## config.mk

```make
export PLATFORM = asap7
export DESIGN_NAME = b_dly_ctrl_fc
export DESIGN_NICKNAME = d
export VERILOG_FILES = /design/src/rtl/b_dly_ctrl_pkg.sv /design/src/rtl/b_dly_ctrl_fc_code2sel.sv /design/src/rtl/b_dly_ctrl_fc.sv
export SDC_FILE = /design/constraint.sdc
export NUM_CORES = 1
export LEC_CHECK = 0
export ABC_AREA = 1
export BUFFER_PORTS_ARGS = -buffer_cell BUFx2_ASAP7_75t_R
export CAP_MARGIN = 40
export CORE_MARGIN = 1
export CORE_UTILIZATION = 30
export CORNER = BC
export DETAILED_ROUTE_END_ITERATION = 10
export SLEW_MARGIN = 20
export SYNTH_ARGS = -nofsm -noshare
export SYNTH_HDL_FRONTEND = slang
export SYNTH_HIERARCHICAL = 1
export SYNTH_MINIMUM_KEEP_SIZE = 0
export SYNTH_SLANG_ARGS = --single-unit
```

## constraint.sdc

```tcl
# times in ps, capacitances in fF
create_clock -name i_clk -period 550 [get_ports i_clk]
set_clock_uncertainty 10 [all_clocks]
set_input_delay 110 -clock i_clk [delete_from_list [all_inputs] [get_ports i_clk]]
set_output_delay 110 -clock i_clk [all_outputs]
set_load 1 [all_outputs]
```

## src/rtl/b_dly_ctrl_pkg.sv

```systemverilog
// Shared types and constants for the fine/coarse delay-code controller.
// Latency: n/a (declarations only).
// Backpressure: n/a.
package b_dly_ctrl_pkg;

  typedef enum logic [1:0] {
    IDLE   = 2'd0,
    SLEW   = 2'd1,
    SETTLE = 2'd2
  } state_t;

  // Default geometry of the delay line this controller was built for.
  localparam int FINE_BITS_DEF   = 6;
  localparam int COARSE_BITS_DEF = 3;
  localparam int CW              = FINE_BITS_DEF + COARSE_BITS_DEF;
  localparam int NFINE           = 2 ** FINE_BITS_DEF;
  localparam int NCOARSE         = 2 ** COARSE_BITS_DEF;

  localparam logic MODE_SLEW = 1'b0;
  localparam logic MODE_JUMP = 1'b1;

  // Width of the shared down-counter: must hold max(a, b) - 1.
  function automatic int cnt_width(input int a, input int b);
    int m;
    m = (a > b) ? a : b;
    return (m > 1) ? $clog2(m) : 1;
  endfunction

endpackage

```

## src/rtl/b_dly_ctrl_fc_code2sel.sv

```systemverilog
// Decodes a delay code into fine thermometer select and coarse one-hot select.
// Latency: combinational; the parent registers the result alongside the code.
// Backpressure: none.
// Ports: code (coarse in upper bits, fine in lower bits) -> sel_fine, sel_coarse.
module b_dly_ctrl_fc_code2sel #(
  parameter int FINE_BITS   = 6,
  parameter int COARSE_BITS = 3
) (
  input  logic [FINE_BITS+COARSE_BITS-1:0] code,
  output logic [2**FINE_BITS-1:0]          sel_fine,
  output logic [2**COARSE_BITS-1:0]        sel_coarse
);

  localparam int CWL = FINE_BITS + COARSE_BITS;

  logic [FINE_BITS-1:0]   fine;
  logic [COARSE_BITS-1:0] coarse;

  assign fine   = code[FINE_BITS-1:0];
  assign coarse = code[CWL-1:FINE_BITS];

  always_comb begin
    sel_fine   = '0;
    sel_coarse = '0;
    // Thermometer: bit i set for every tap below the fine code.
    for (int i = 0; i < 2**FINE_BITS; i++) begin
      sel_fine[i] = (i < int'(fine));
    end
    for (int i = 0; i < 2**COARSE_BITS; i++) begin
      sel_coarse[i] = (i == int'(coarse));
    end
  end

endmodule

```

## src/rtl/b_dly_ctrl_fc.sv

```systemverilog
// Moves the applied delay code to a requested target (slew or jump), then settles.
// Latency: jump/equal = SETTLE_CYC cycles to o_done; slew = N*STEP_DIV + SETTLE_CYC; +1 per i_hold cycle.
// Backpressure: o_tgt_rdy high only in IDLE; targets offered while busy wait (or are ignored if withdrawn).
// Ports: i_clk/i_rst, target handshake (i_tgt_vld/o_tgt_rdy/i_tgt_code/i_mode), i_hold,
//        o_code plus its decoded selects o_sel_fine/o_sel_coarse, o_busy, o_done.
module b_dly_ctrl_fc
  import b_dly_ctrl_pkg::*;
#(
  parameter int FINE_BITS   = FINE_BITS_DEF,
  parameter int COARSE_BITS = COARSE_BITS_DEF,
  parameter int STEP_DIV    = 4,
  parameter int SETTLE_CYC  = 8
) (
  input  logic                             i_clk,
  input  logic                             i_rst,
  input  logic                             i_tgt_vld,
  output logic                             o_tgt_rdy,
  input  logic [FINE_BITS+COARSE_BITS-1:0] i_tgt_code,
  input  logic                             i_mode,
  input  logic                             i_hold,
  output logic [FINE_BITS+COARSE_BITS-1:0] o_code,
  output logic [2**FINE_BITS-1:0]          o_sel_fine,
  output logic [2**COARSE_BITS-1:0]        o_sel_coarse,
  output logic                             o_busy,
  output logic                             o_done
);

  localparam int L_CW      = FINE_BITS + COARSE_BITS;
  localparam int L_NFINE   = 2 ** FINE_BITS;
  localparam int L_NCOARSE = 2 ** COARSE_BITS;
  localparam int CNT_W     = cnt_width(STEP_DIV, SETTLE_CYC);

  localparam logic [CNT_W-1:0] DIV_LOAD = CNT_W'(STEP_DIV - 1);
  localparam logic [CNT_W-1:0] SET_LOAD = CNT_W'(SETTLE_CYC - 1);

  state_t                 state_q, state_d;
  logic [L_CW-1:0]        code_q, code_d;
  logic [L_CW-1:0]        tgt_q, tgt_d;
  logic [L_CW-1:0]        step_code;
  logic [CNT_W-1:0]       cnt_q, cnt_d;
  logic                   rdy_d, busy_d, done_d;
  logic [L_NFINE-1:0]     sel_fine_d;
  logic [L_NCOARSE-1:0]   sel_coarse_d;

  // One unit toward the target; the code space is linear across coarse
  // boundaries and slewing stops on the target, so no wrap can occur.
  assign step_code = (tgt_q > code_q) ? code_q + L_CW'(1) : code_q - L_CW'(1);

  // State register
  always_ff @(posedge i_clk) begin
    if (i_rst) state_q <= IDLE;
    else       state_q <= state_d;
  end

  // Next-state and datapath next values. One down-counter serves as the
  // step divider in SLEW and the settle timer in SETTLE.
  always_comb begin
    state_d = state_q;
    code_d  = code_q;
    tgt_d   = tgt_q;
    cnt_d   = cnt_q;
    unique case (state_q)
      IDLE: begin
        if (i_tgt_vld) begin
          tgt_d = i_tgt_code;
          if (i_tgt_code == code_q) begin
            state_d = SETTLE;
            cnt_d   = SET_LOAD;
          end else if (i_mode == MODE_JUMP) begin
            code_d  = i_tgt_code;
            state_d = SETTLE;
            cnt_d   = SET_LOAD;
          end else begin
            state_d = SLEW;
            cnt_d   = DIV_LOAD;
          end
        end
      end
      SLEW: begin
        if (!i_hold) begin
          if (cnt_q == '0) begin
            code_d = step_code;
            cnt_d  = DIV_LOAD;
            if (step_code == tgt_q) begin
              state_d = SETTLE;
              cnt_d   = SET_LOAD;
            end
          end else begin
            cnt_d = cnt_q - CNT_W'(1);
          end
        end
      end
      SETTLE: begin
        if (!i_hold) begin
          if (cnt_q == '0) state_d = IDLE;
          else             cnt_d   = cnt_q - CNT_W'(1);
        end
      end
      default: state_d = IDLE;
    endcase
  end

  // Output next values, registered below together with the code.
  always_comb begin
    rdy_d  = (state_d == IDLE);
    busy_d = (state_d != IDLE);
    done_d = (state_q == SETTLE) && (state_d == IDLE);
  end

  // Decode from the next code so the registered selects match o_code.
  b_dly_ctrl_fc_code2sel #(
    .FINE_BITS   (FINE_BITS),
    .COARSE_BITS (COARSE_BITS)
  ) u_dly_code2sel (
    .code       (code_d),
    .sel_fine   (sel_fine_d),
    .sel_coarse (sel_coarse_d)
  );

  always_ff @(posedge i_clk) begin
    if (i_rst) begin
      code_q       <= '0;
      tgt_q        <= '0;
      cnt_q        <= '0;
      o_sel_fine   <= '0;
      o_sel_coarse <= L_NCOARSE'(1);
      o_tgt_rdy    <= 1'b1;
      o_busy       <= 1'b0;
      o_done       <= 1'b0;
    end else begin
      code_q       <= code_d;
      tgt_q        <= tgt_d;
      cnt_q        <= cnt_d;
      o_sel_fine   <= sel_fine_d;
      o_sel_coarse <= sel_coarse_d;
      o_tgt_rdy    <= rdy_d;
      o_busy       <= busy_d;
      o_done       <= done_d;
    end
  end

  assign o_code = code_q;

endmodule

```

# After elaboration in Yosys (flattened, before gate mapping)
# Index checks and enable logic that the tools add are counted.
# totals
ff_bits,98
in_bits,14
output_inout_bits,84
word_cells,126
# classes
addsub,3
order_cmp,64
n_eq_ne,15
mux,25
n_reduce_logical,9
# op_table
operator,n
$lt A6 B6 Y1 const A,31
$lt A5 B6 Y1 const A,16
$mux W9,6
$lt A4 B6 Y1 const A,8
$lt A3 B6 Y1 const A,4
$mux W3,8
$eq A9 B9 Y1,2
$pmux W9 S2,1
$mux W2,8
$eq A3 B3 Y1 const A,4
$lt A1 B6 Y1 const A,2
$lt A2 B6 Y1 const A,2
$add A9 B1 Y9 const B,1
$gt A9 B9 Y1,1
$pmux W3 S3,1
$sub A9 B1 Y9 const B,1
$ne A2 B2 Y1 const B,4
$eq A2 B3 Y1 const A,2
$logic_not A3 Y1,2
$pmux W2 S3,1
$reduce_and A5 Y1,1
$logic_not A2 Y1,2
$eq A1 B3 Y1 const A,1
$reduce_bool A3 Y1,1
other kinds (6),6

# Longest topological paths before layout
# Gate-level depths: netlist (run 1).
# logic_depth
ltp_word,9
mapped_depth,25
mapped_depth_nobuf,20

# By module
# The synthesis (run 1) kept the hierarchy.
# modules_own_cells
module,n_inst,cells_per_inst,area_each_um2,seq_area_each_um2
b_dly_ctrl_fc,1,664,82.552,28.577
b_dly_ctrl_fc_code2sel,1,129,11.956,0.000

# Worst setup path after synthesis (run 1)
# Ideal clock, no wire load.
# synth_timing
path_type,reg-to-reg
start,"register code_q[1], in the netlist o_code[1]"
end,register o_sel_fine[1]
setup_time_ps,15.0
arrival_time_ps,426.4
required_time_ps,525.0
path_slack_ps,98.6
path_stages_with_launch,22
path_buffers,4
synth_period_minus_slack_ps,451.4
path_cell_list,DFFHQNx1 > XNOR2x2 > NAND2x2 > NOR2x2 > NAND3x2 > AOI21x1 > BUFx6f > BUFx12f > FAx1 > BUFx2 > INVx1 > AOI21x1 > AOI21x1 > NAND2x1 > AO21x1 > AO21x1 > BUFx6f > NOR2x2 > NAND2x2 > INVx3 > NAND2x1 > AND2x2
# synth_via
elab_chain_len,6
elab_cells_between_ends,12
classes_between,add/sub: 2; order compare: 2; eq/ne: 1; mux: 7
# synth_lines
element,line,rtl
"start, declared",b_dly_ctrl_fc.sv:37,"logic [L_CW-1:0] code_q, code_d;"
"start signal, assigned",b_dly_ctrl_fc.sv:131,code_q <= code_d;
"$sub A9 B1 Y9, or another cell as far along",b_dly_ctrl_fc.sv:47,assign step_code = (tgt_q > code_q) ? code_q + L_CW'(1) : code_q - L_CW'(1);
$mux W9,b_dly_ctrl_fc.sv:47,
$mux W9,b_dly_ctrl_fc.sv:81,if (cnt_q == '0) begin
$mux W9,b_dly_ctrl_fc.sv:80,if (!i_hold) begin
$pmux W9 S2 *,b_dly_ctrl_fc.sv:62,unique case (state_q)
net code_d[4],b_dly_ctrl_fc.sv:37,
$lt A1 B6 Y1 *,b_dly_ctrl_fc_code2sel.sv:27,sel_fine[i] = (i < int'(fine));
net sel_fine_d[1],b_dly_ctrl_fc.sv:42,logic [L_NFINE-1:0] sel_fine_d;
"end signal, assigned",b_dly_ctrl_fc.sv:134,o_sel_fine <= sel_fine_d;
"end, declared",b_dly_ctrl_fc.sv:22,"output logic [2**FINE_BITS-1:0] o_sel_fine,"
# The timed path passes the listed nets; every way through them passes the cells marked *.
# A chain may end at the register's enable or synchronous reset.

# Final worst setup path (run 1)
# layout_timing
start,register tgt_q[4]
end,register o_sel_fine[33]
# layout_via
elab_chain_len,6
# layout_lines
element,line,rtl
"start, declared",b_dly_ctrl_fc.sv:38,"logic [L_CW-1:0] tgt_q, tgt_d;"
"start signal, assigned",b_dly_ctrl_fc.sv:132,tgt_q <= tgt_d;
$gt A9 B9 Y1,b_dly_ctrl_fc.sv:47,
$mux W9,b_dly_ctrl_fc.sv:47,
$mux W9,b_dly_ctrl_fc.sv:81,
$mux W9,b_dly_ctrl_fc.sv:80,
$pmux W9 S2,b_dly_ctrl_fc.sv:62,
net code_d[5],b_dly_ctrl_fc.sv:37,
$lt A6 B6 Y1,b_dly_ctrl_fc_code2sel.sv:27,
net sel_fine_d[33],b_dly_ctrl_fc.sv:42,
# The timed path passes the listed nets, and every way through them passes these cells.

==> metrics.md, run 1 <==
| Metric | Value |
|---|---|
| Status | finished, final reports clean |
| Total CTS buffers | 9 |
| Port bufs | 97 |
| DR DRC count | 0 |
| Slew margin rel. | 67.5% |
| Die Ht | 19.7 µm |
| RR Endpoint | o_sel_fine[33] |
| Multi-input gate area | 54.5 µm² |
| Filler cell count | 1519 |
| Async SR Flop Fraction | 0% |
| XOR/XNOR Fraction of Synth Area | 6.74% |
| Sequential area share after synthesis | 30.2% |
| Crit path from | tgt_q[4] |
| 1st-pass router iterations | 4 |
| Share of layout cells above drive strength 1 | 37.1% |
| Worst-path clk slew | 25 ps |
| M3 WL | 869 µm |
| Largest family of logic cells by synthesized area | simple AND/OR/NAND/NOR gates |
| Post-synthesis cell type count | 37 |
| Clock Path Buffers | 2 |
| Worst-Skew Late Latency | 52 ps |
| Top sig layer | M5 |
| Critical Path Fanout Max | 19 |
| DRT iter0 DRCs | 102 |
| Max-slew violation count | 0 |
| Area leader, netlist | DFFHQNx1 |
| Via count | 6213 |
| Util after Layout | 33.6% |
| Worst hold-check path type | flop to flop |
| First-pass GRT wire length | 3080 µm |
| Critical Path RT | 584 ps |
| # setup viols final | 0 |
| Final RePlAce weighted congestion | 0.597 |
| TritonCTS clock tree | done |
| Synth top area share | 30.2% |
| Htree depth | 3 |
| Overflow left after global routing | 0 |
| Gr usage total | 6.29% |
| Nets | 883 |
| P&R area growth vs syn | 10.4% |
| Total wire length | 1980 µm |
| Die Wd | 19.7 µm |
| Simple-Gate Fraction of Synth Area | 29.3% |
| Period minus WS final | 472 ps |
| Lkg Pwr | 66.7 nW |
| Wire per inst | 1.97 µm |
| Peak Freq | 2120 MHz |
| Post-CTS sizing | 0 |
| Top cells by area in the synthesized netlist | DFFHQNx1, AND2x2, AOI21x1 |
| N_diodes | 0 |
| Critical path type | flop to flop |
| Post-synthesis compound-gate area fraction | 21.4% |
| Die Footprint | 390 µm² |
| Core ar. | 311 µm² |
| Slew of the pin with the lowest slew margin | 104 ps |
| Crit end category | flop |
| Routed M4 length | 189 µm |
| Worst hold slack | 44.2 ps |
| Initial Utilization | 30.4% |
| CTS Hold Bufs | 0 |
| Via/cell ratio | 6.19 |
| Syn Std Cell Area | 94.5 µm² |
| Synthesized flop and latch total | 98 |
| Most frequent cells in the layout | INVx1, DFFHQNx1, BUFx2 |
| Post-synthesis net count | 808 |
| # IOs | 98 |
| Worst Setup EP | o_sel_fine[33] |
| Unrepaired setup endpoints after global routing | no |
| Vias in the first global route | 5704 |
| Tcrit/Tclk final | 85.9% |
| Leading cell type in the layout, fill and taps excluded | INVx1 |
| Worst r2r src | tgt_q[4] |
| Gate Count Post-Synth | 793 |
| Arrival @ worst endpoint | 506 ps |
| Pwr dens | 9710 nW/µm² |
| Primary FF master, synth | DFFHQNx1 |
| Wire length on M2 | 883 µm |
| Pin count of the biggest net entering global routing | 42 |
| Cells on worst reg2reg path | 19 |
| Register area | 28.6 µm² |
| Worst VDD drop | 2.69 mV |
| Dpl hpwl | 1610 µm |
| Final hold vios | 0 |
| Synthesized area per cell | 0.119 µm² |
| Adder-Cell Fraction of Synth Area | 0.216% |
| Final setup TNS | 0 ps |
| FP Rows | 65 |
| ANT nets after route | 0 |
| # Post-CTS Setup Buffers | 0 |
| Flop2flop setup slack | 78 ps |
| Root Driver | BUFx4 |
| Max Cap Viol | 0 |
| CTS sink count | 98 |
| Synth Warn # | 33 |
| Crit path launch type | flop |
-- layout make-up --
| class | instances | share of cell area (%) |
|---|---|---|
| clock buffers | 10 | 1.30 |
| well taps | 130 | 3.63 |
| multi-input cells | 508 | 52.2 |
| clock inverters | 6 | 1.03 |
| tie cells | 1 | 0.0419 |
| repair buffers | 105 | 7.89 |
| flip-flops and latches | 98 | 27.4 |
| inverters | 145 | 6.53 |
-- routing by layer --
layer	vias to the layer above	track usage (%)
M7	-	0
M6	0	0
M5	0	1.03
M4	42	2.07
M3	301	11.6
M2	3294	16.0
M1	2576	-
-- metrics by stage --
| step | power (W) | std cells | instance area (µm²) | worst slack, ps |
|---|---|---|---|---|
| 2_1_floorplan | 0.000794 | 793 | 94.5 | 98.6 |
| 3_3_place_gp | 0.000841 | 985 | 101 | 84.7 |
| 3_5_place_dp | 0.000840 | 987 | 102 | 80.1 |
| 4_1_cts | 0.00102 | 1003 | 104 | 82.2 |
| 5_1_grt | 0.00105 | 1003 | 104 | 60.3 |
| 6_report | 0.00101 | 1003 | 104 | 77.7 |
-- Yosys cell counts, types with 18 or more instances --
cell type	count
NAND2x1	60
AND2x2	95
BUFx6f	19
BUFx2	18
DFFHQNx1	98
INVx1	126
XOR2x2	29
AOI21x1	55
OAI21x1	53
AO21x1	35
AND3x1	21
OA21x2	32
NOR2x1	61
-- worst max-delay path, cell delays in order (launching register included) --
cell and delay, ps:
DFFHQNx1 65, INVx3 21, NOR2x1 14, INVx1 14, OAI21x1 11, OAI21x1 7, AOI21x1 11, AOI21x1 16
BUFx3 32, XOR2x2 39, NAND2x1 24, OAI21x1 17, NAND2x1 15, AO21x1 16, AO21x1 16, INVx1 40
AOI21x1 44, INVx4 15, OAI21x1 7, AND2x2 18
-- how the worst min path moves through the flow --
stage / end / start / depth (start not counted) / slack [ps]
floorplan: cnt_q[2] / cnt_q[2] / 2 / 40
global placement: cnt_q[2] / cnt_q[2] / 2 / 43
detailed placement: cnt_q[2] / cnt_q[2] / 2 / 43
CTS: cnt_q[2] / cnt_q[2] / 2 / 44
global route: cnt_q[2] / cnt_q[2] / 2 / 46
finish: cnt_q[2] / cnt_q[2] / 2 / 44
-- kinds of logic (layout without fill, tap and decap cells) --
kind of cell / count (synthesis) / in the layout
xor+xnor: 39 / 39
buf+inv: 186 / 266
compound gates: 185 / 185
flops: 98 / 98
simple gates: 283 / 283
fa+ha+maj: 1 / 1
other cells: 1 / 1
-- registers in the layout (all words and copies together) (netlist names), 2 cells and up --
| signal | count |
|---|---|
| o_code | 9 |
| tgt_q | 9 |
| state_q | 2 |
| cnt_q | 3 |
| o_sel_fine | 64 |
| o_sel_coarse | 8 |
-- power by group --
group	total (W)	internal (W)	leakage, nW	switching (W)
Combinational	0.000504	0.000199	49.1	0.000304
Sequential	0.000325	0.000304	15.9	0.0000213
Clock	0.000184	0.0000740	1.68	0.000110
Total	0.00101	0.000577	66.7	0.000436
Note: power is estimated with default switching activity, not from simulation.
==> inputs of run 2 (changes only) <==
RECOVER_POWER = 50   (was unset)
==> metrics.md, run 2 (synthesized netlist as in run 1, its figures left out) <==
| Metric | Value |
|---|---|
| Status | finished, final reports clean |
| Final RePlAce weighted congestion | 0.597 (unchanged) |
| # setup viols final | 0 (unchanged) |
| Critical Path, Cell by Cell | INVx1 > NAND2x1 > OAI21x1 > OAI21x1 > AOI21x1 > AOI21x1 > BUFx3 > XOR2x2 > NAND2x1 > OAI21x1 > NAND2x1 > AO21x1 > AO21x1 > INVx1 > AOI21x1 > INVx4 > OAI21x1 > AND2x2 |
| CP Buf/Inv Count | 4 (-1) |
| Crit path launch type | flop |
| Crit-path slowest cell | DFFHQNx1 |
| Initial Utilization | 30.4% (unchanged) |
| Crit end category | flop |
| CTS sink count | 98 (unchanged) |
| Final setup TNS | 0 ps (unchanged) |
| Pwr dens | 9720 nW/µm² (about the same) |
| # IOs | 98 (unchanged) |
| Overall power consumption | 0.00101 W (about the same) |
| TritonCTS clock tree | done |
| Top cell by count, worst path | OAI21x1 |
| RR Endpoint | o_sel_fine[33] |
| Worst r2r src | o_code[2] |
| Overflow left after global routing | 0 (unchanged) |
| Hold endpoint | cnt_q[2] |
| Root Driver | BUFx4 |
| Tcrit/Tclk final | 86.2% (+0.33 points) |
| Critical Path RT | 584 ps (about the same) |
| Share of layout cells above drive strength 1 | 36.7% (-0.46 points) |
| CTS Hold Bufs | 0 (unchanged) |
| Die Footprint | 390 µm² (unchanged) |
| Flop2flop setup slack | 76 ps (-2 ps) |
| Top reg by flops | o_sel_fine |
| DRT iter0 DRCs | 98 (-3.9%) |
| Pin count of the biggest net entering global routing | 42 (unchanged) |
| Clock Path Buffers | 2 (unchanged) |
| Cells on worst reg2reg path | 18 (-1) |
| Nets | 883 (unchanged) |
| Hold path start | cnt_q[2] |
| # Post-CTS Setup Buffers | 0 (unchanged) |
| N_diodes | 0 (unchanged) |
| Die Ht | 19.7 µm (unchanged) |
| Final hold vios | 0 (unchanged) |
| Htree depth | 3 (unchanged) |
| Post-CTS sizing | 0 (unchanged) |
| Critical path type | flop to flop |
| Total CTS buffers | 9 (unchanged) |
| Worst hold-check path type | flop to flop |
| Max-slew violation count | 0 (unchanged) |
| Max Cap Viol | 0 (unchanged) |
| CP max stage delay | 50 ps (-15 ps) |
| P&R area growth vs syn | 10.3% |
| Leading cell type in the layout, fill and taps excluded | INVx1 |
| Wire per inst | 1.97 µm (unchanged) |
| Vias in the first global route | 5704 (unchanged) |
| Peak Freq | 2110 MHz (-0.38%) |
| Crit-path leading delay family | compound AO/OA/AOI/OAI gates |
| ANT nets after route | 0 (unchanged) |
| Worst VDD drop | 2.69 mV (about the same) |
| Critical Path Fanout Max | 19 (unchanged) |
| Die Wd | 19.7 µm (unchanged) |
| Hold Path Stages | 2 (unchanged) |
| Worst-path clk slew | 26 ps (about the same) |
| FP Rows | 65 (unchanged) |
| Slew of the pin with the lowest slew margin | 109 ps (+4.83 ps) |
| Gr usage total | 6.29% (unchanged) |
| Arrival @ worst endpoint | 508 ps (+2 ps) |
| Unrepaired setup endpoints after global routing | no |
| DR DRC count | 0 (unchanged) |
| Dpl hpwl | 1610 µm (unchanged) |
| Core ar. | 311 µm² (unchanged) |
| Lkg Pwr | 66.6 nW (-0.20%) |
| Max reg flops | 64 (unchanged) |
| Total wire length | 1980 µm (unchanged) |
| Via/cell ratio | 6.20 (about the same) |
| Most frequent cells in the layout | INVx1, DFFHQNx1, BUFx2 |
| First-pass GRT wire length | 3080 µm (unchanged) |
| Port bufs | 97 (unchanged) |
| Via count | 6215 (+0.032%) |
| Period minus WS final | 474 ps (+1.80 ps) |
| 1st-pass router iterations | 4 (unchanged) |
| Slew margin rel. | 66.0% (-1.5 points) |
| Worst-Skew Late Latency | 52 ps (about the same) |
-- run 2: cell count changes in the layout (fill, tap and decap cells not counted) --
| cell | change |
|---|---|
| INVx6 | -1 |
| INVx2 | -3 |
| INVx1 | +4 |
-- run 2: worst max-delay path by stage --
stage / cells past startpoint / start / to
final: 18 / o_code[2] / o_sel_fine[33]
after global placement: 19 / tgt_q[4] / o_sel_fine[33]
after global routing: 18 / o_code[2] / o_sel_fine[33]
after floorplan: 21 / o_code[1] / o_sel_fine[1]
after CTS: 19 / tgt_q[4] / o_sel_fine[33]
after detailed placement: 19 / tgt_q[4] / o_sel_fine[34]
-- run 2: where the power goes --
| part | total (W) | switching, W | internal, W | leakage [nW] |
|---|---|---|---|---|
| logic | 0.000504 | 0.000304 | 0.000199 | 49.0 |
| registers | 0.000325 | 0.0000210 | 0.000304 | 15.9 |
| clock network | 0.000185 | 0.000111 | 0.0000740 | 1.68 |
| total | 0.00101 | 0.000436 | 0.000577 | 66.6 |
-- run 2: layout make-up --
cell class	instances	area (µm²)
Timing Repair Buffer	105	8.24
Multi-Input combinational cell	508	54.5
Sequential cell	98	28.6
Tap cell	130	3.79
Inverter	145	6.69
Clock inverter	6	1.08
Fill cell	1522	207
Clock buffer	10	1.36
Tie cell	1	0.0437
-- run 2: metrics by stage --
step | hold slack (ps) | cell area [µm²] | worst slack (ps) | util [%] | std cells
after floorplan | 40.3 | 94.5 | 98.6 | - | 793
after global placement | 43.3 | 101 | 84.7 | 32.6 | 985
after detailed placement | 43.5 | 102 | 80.1 | 32.8 | 987
after CTS | 44.3 | 104 | 82.2 | 33.6 | 1003
after global routing | 46.4 | 104 | 56.9 | 33.5 | 1003
final | 44.2 | 104 | 75.9 | 33.5 | 1003
-- run 2: metal layers --
metal  vias up  wire (µm)  part of all wire, %  GRT usage, %
M3         308        865                   44          11.6
M5           0         40                  2.0          1.03
M1        2576          -                    -             -
M7           -          0                    0             0
M2        3285        884                   45          16.0
M6           0          0                    0             0
M4          46        190                  9.6          2.07
-- run 2: worst reg2reg max path: cells and delay by family, from the launching register on --
kind	cells	stage delay, ps
compound gates	9	160
xor+xnor	1	40
buf+inv	4	126
flops	1	50
simple gates	4	80
==> inputs of run 3 (changes only) <==
CORE_ASPECT_RATIO = 0.9   (was unset)
==> metrics.md, run 3 (synthesized netlist as in run 1, its figures left out) <==
| Metric | Value |
|---|---|
| Arrival @ worst endpoint | 519 ps (+11 ps) |
| Critical path type | flop to flop |
| Die Wd | 20.7 µm (+4.9%) |
| Worst hold slack | 44.2 ps (-0.00280 ps) |
| # setup viols final | 0 (unchanged) |
| Die Ht | 18.8 µm (-4.6%) |
| Htree depth | 3 (unchanged) |
| CTS sink count | 98 (unchanged) |
| Vias in the first global route | 5690 (-0.25%) |
| P&R area growth vs syn | 9.93% |
| Crit-path leading delay family | compound AO/OA/AOI/OAI gates |
| Slew margin rel. | 65.9% (-0.094 points) |
| DR DRC count | 0 (unchanged) |
| Period minus WS final | 485 ps (+10.7 ps) |
| Wire per inst | 1.96 µm (-0.62%) |
| Peak Freq | 2060 MHz (-2.2%) |
| Critical Path RT | 584 ps (about the same) |
| Post-CTS sizing | 0 (unchanged) |
| Lkg Pwr | 66.2 nW (-0.56%) |
| Final hold vios | 0 (unchanged) |
| Final setup TNS | 0 ps (unchanged) |
| Pwr dens | 9610 nW/µm² (-1.1%) |
| Crit path launch type | flop |
| ANT nets after route | 0 (unchanged) |
| Crit end category | flop |
| 1st-pass router iterations | 3 (-1) |
| Slew of the pin with the lowest slew margin | 109 ps (+0.302 ps) |
| Share of layout cells above drive strength 1 | 36.5% (-0.15 points) |
| Max-slew violation count | 0 (unchanged) |
| Clock Path Buffers | 2 (unchanged) |
| Nets | 881 (-0.23%) |
| Top reg by flops | o_sel_fine |
| N_diodes | 0 (unchanged) |
| Pin count of the biggest net entering global routing | 44 (+4.8%) |
| Crit-path slowest cell | DFFHQNx1 |
| Total CTS buffers | 9 (unchanged) |
| Status | finished, final reports clean |
| Register area | 28.6 µm² (unchanged) |
| FP Rows | 62 (-4.6%) |
| CP max stage delay | 54 ps (+3 ps) |
| Worst-Skew Late Latency | 53 ps (about the same) |
| Filler cell count | 1458 (-4.2%) |
| Unrepaired setup endpoints after global routing | no |
| Overflow left after global routing | 0 (unchanged) |
| Core ar. | 312 µm² (+0.33%) |
| # IOs | 98 (unchanged) |
| Critical Path Fanout Max | 19 (unchanged) |
| Initial Utilization | 30.3% (-0.099 points) |
| Multi-input gate area | 54.5 µm² (unchanged) |
| Gr usage total | 6.14% (-0.15 points) |
| TritonCTS clock tree | done |
| Final RePlAce weighted congestion | 0.553 (-7.2%) |
| Top cell by count, worst path | OAI21x1 |
| Via/cell ratio | 6.04 (-2.5%) |
| Worst-path clk slew | 27 ps (about the same) |
| Dpl hpwl | 1600 µm (-0.31%) |
| First-pass GRT wire length | 3050 µm (-1.2%) |
| Root Driver | BUFx4 |
| Worst hold-check path type | flop to flop |
| Total wire length | 1950 µm (-1.4%) |
| Port bufs | 97 (unchanged) |
| Via count | 6011 (-3.3%) |
| Worst VDD drop | 2.46 mV (-8.6%) |
| # Post-CTS Setup Buffers | 0 (unchanged) |
| Die Footprint | 390 µm² (about the same) |
| Max Cap Viol | 0 (unchanged) |
| Most frequent cells in the layout | INVx1, DFFHQNx1, BUFx2 |
| Leading cell type in the layout, fill and taps excluded | INVx1 |
| DRT iter0 DRCs | 120 (+22%) |
| Tcrit/Tclk final | 88.2% (+1.9 points) |
| Max reg flops | 64 (unchanged) |
| CP Buf/Inv Count | 4 (unchanged) |
| Critical Path, Cell by Cell | INVx1 > NAND2x1 > OAI21x1 > OAI21x1 > AOI21x1 > AOI21x1 > BUFx3 > XOR2x2 > NAND2x1 > OAI21x1 > NAND2x1 > AO21x1 > AO21x1 > INVx1 > AOI21x1 > INVx4 > OAI21x1 > AND2x2 |
| CTS Hold Bufs | 0 (unchanged) |
run 3: power by group:
part | internal (W) | switching (W)
Clock | 0.0000552 | 0.000116
Combinational | 0.000198 | 0.000304
Sequential | 0.000304 | 0.0000209
run 3: routing by layer:
| layer | vias to the layer above | wire length (µm) | track usage, % |
|---|---|---|---|
| M5 | 0 | 34 | 1.12 |
| M4 | 43 | 161 | 2.19 |
| M6 | 0 | 0 | 0 |
| M7 | - | 0 | 0 |
| M2 | 3106 | 863 | 15.1 |
| M3 | 288 | 892 | 11.6 |
| M1 | 2574 | - | - |
run 3: final timing paths:
path | startpoint | to | slack, ps | depth (start not counted)
setup / recovery | o_code[2] | o_sel_fine[34] | 65 | 18
hold / removal | cnt_q[2] | cnt_q[2] | 44 | 2
setup reg to reg | o_code[2] | o_sel_fine[34] | 65 | 18
hold reg to reg | cnt_q[2] | cnt_q[2] | 44 | 2
run 3: tightest hold or removal path, cell delays in order, from the launching register on:
cell      delay [ps]
DFFHQNx1          46
AO21x1            17
AOI21x1            5
run 3: cell type report:
| class | instances | share of cell area [%] |
|---|---|---|
| multi-input cells | 508 | 52.4 |
| flip-flops and latches | 98 | 27.5 |
| repair buffers | 103 | 7.76 |
| inverters | 145 | 6.44 |
| well taps | 124 | 3.48 |
| clock inverters | 7 | 1.47 |
| clock buffers | 9 | 0.884 |
| tie cells | 1 | 0.0421 |
run 3: stage by stage:
| stage | instance area, µm² | total power, W | instances | worst slack [ps] | utilization [%] |
|---|---|---|---|---|---|
| floorplan | 94.5 | 0.000794 | 793 | 98.6 | - |
| global placement | 101 | 0.000839 | 977 | 76.4 | 32.4 |
| detailed placement | 102 | 0.000840 | 979 | 73.9 | 32.6 |
| CTS | 104 | 0.00101 | 995 | 72.9 | 33.4 |
| global route | 104 | 0.00103 | 995 | 43.9 | 33.3 |
| finish | 104 | 0.000999 | 995 | 65.2 | 33.3 |
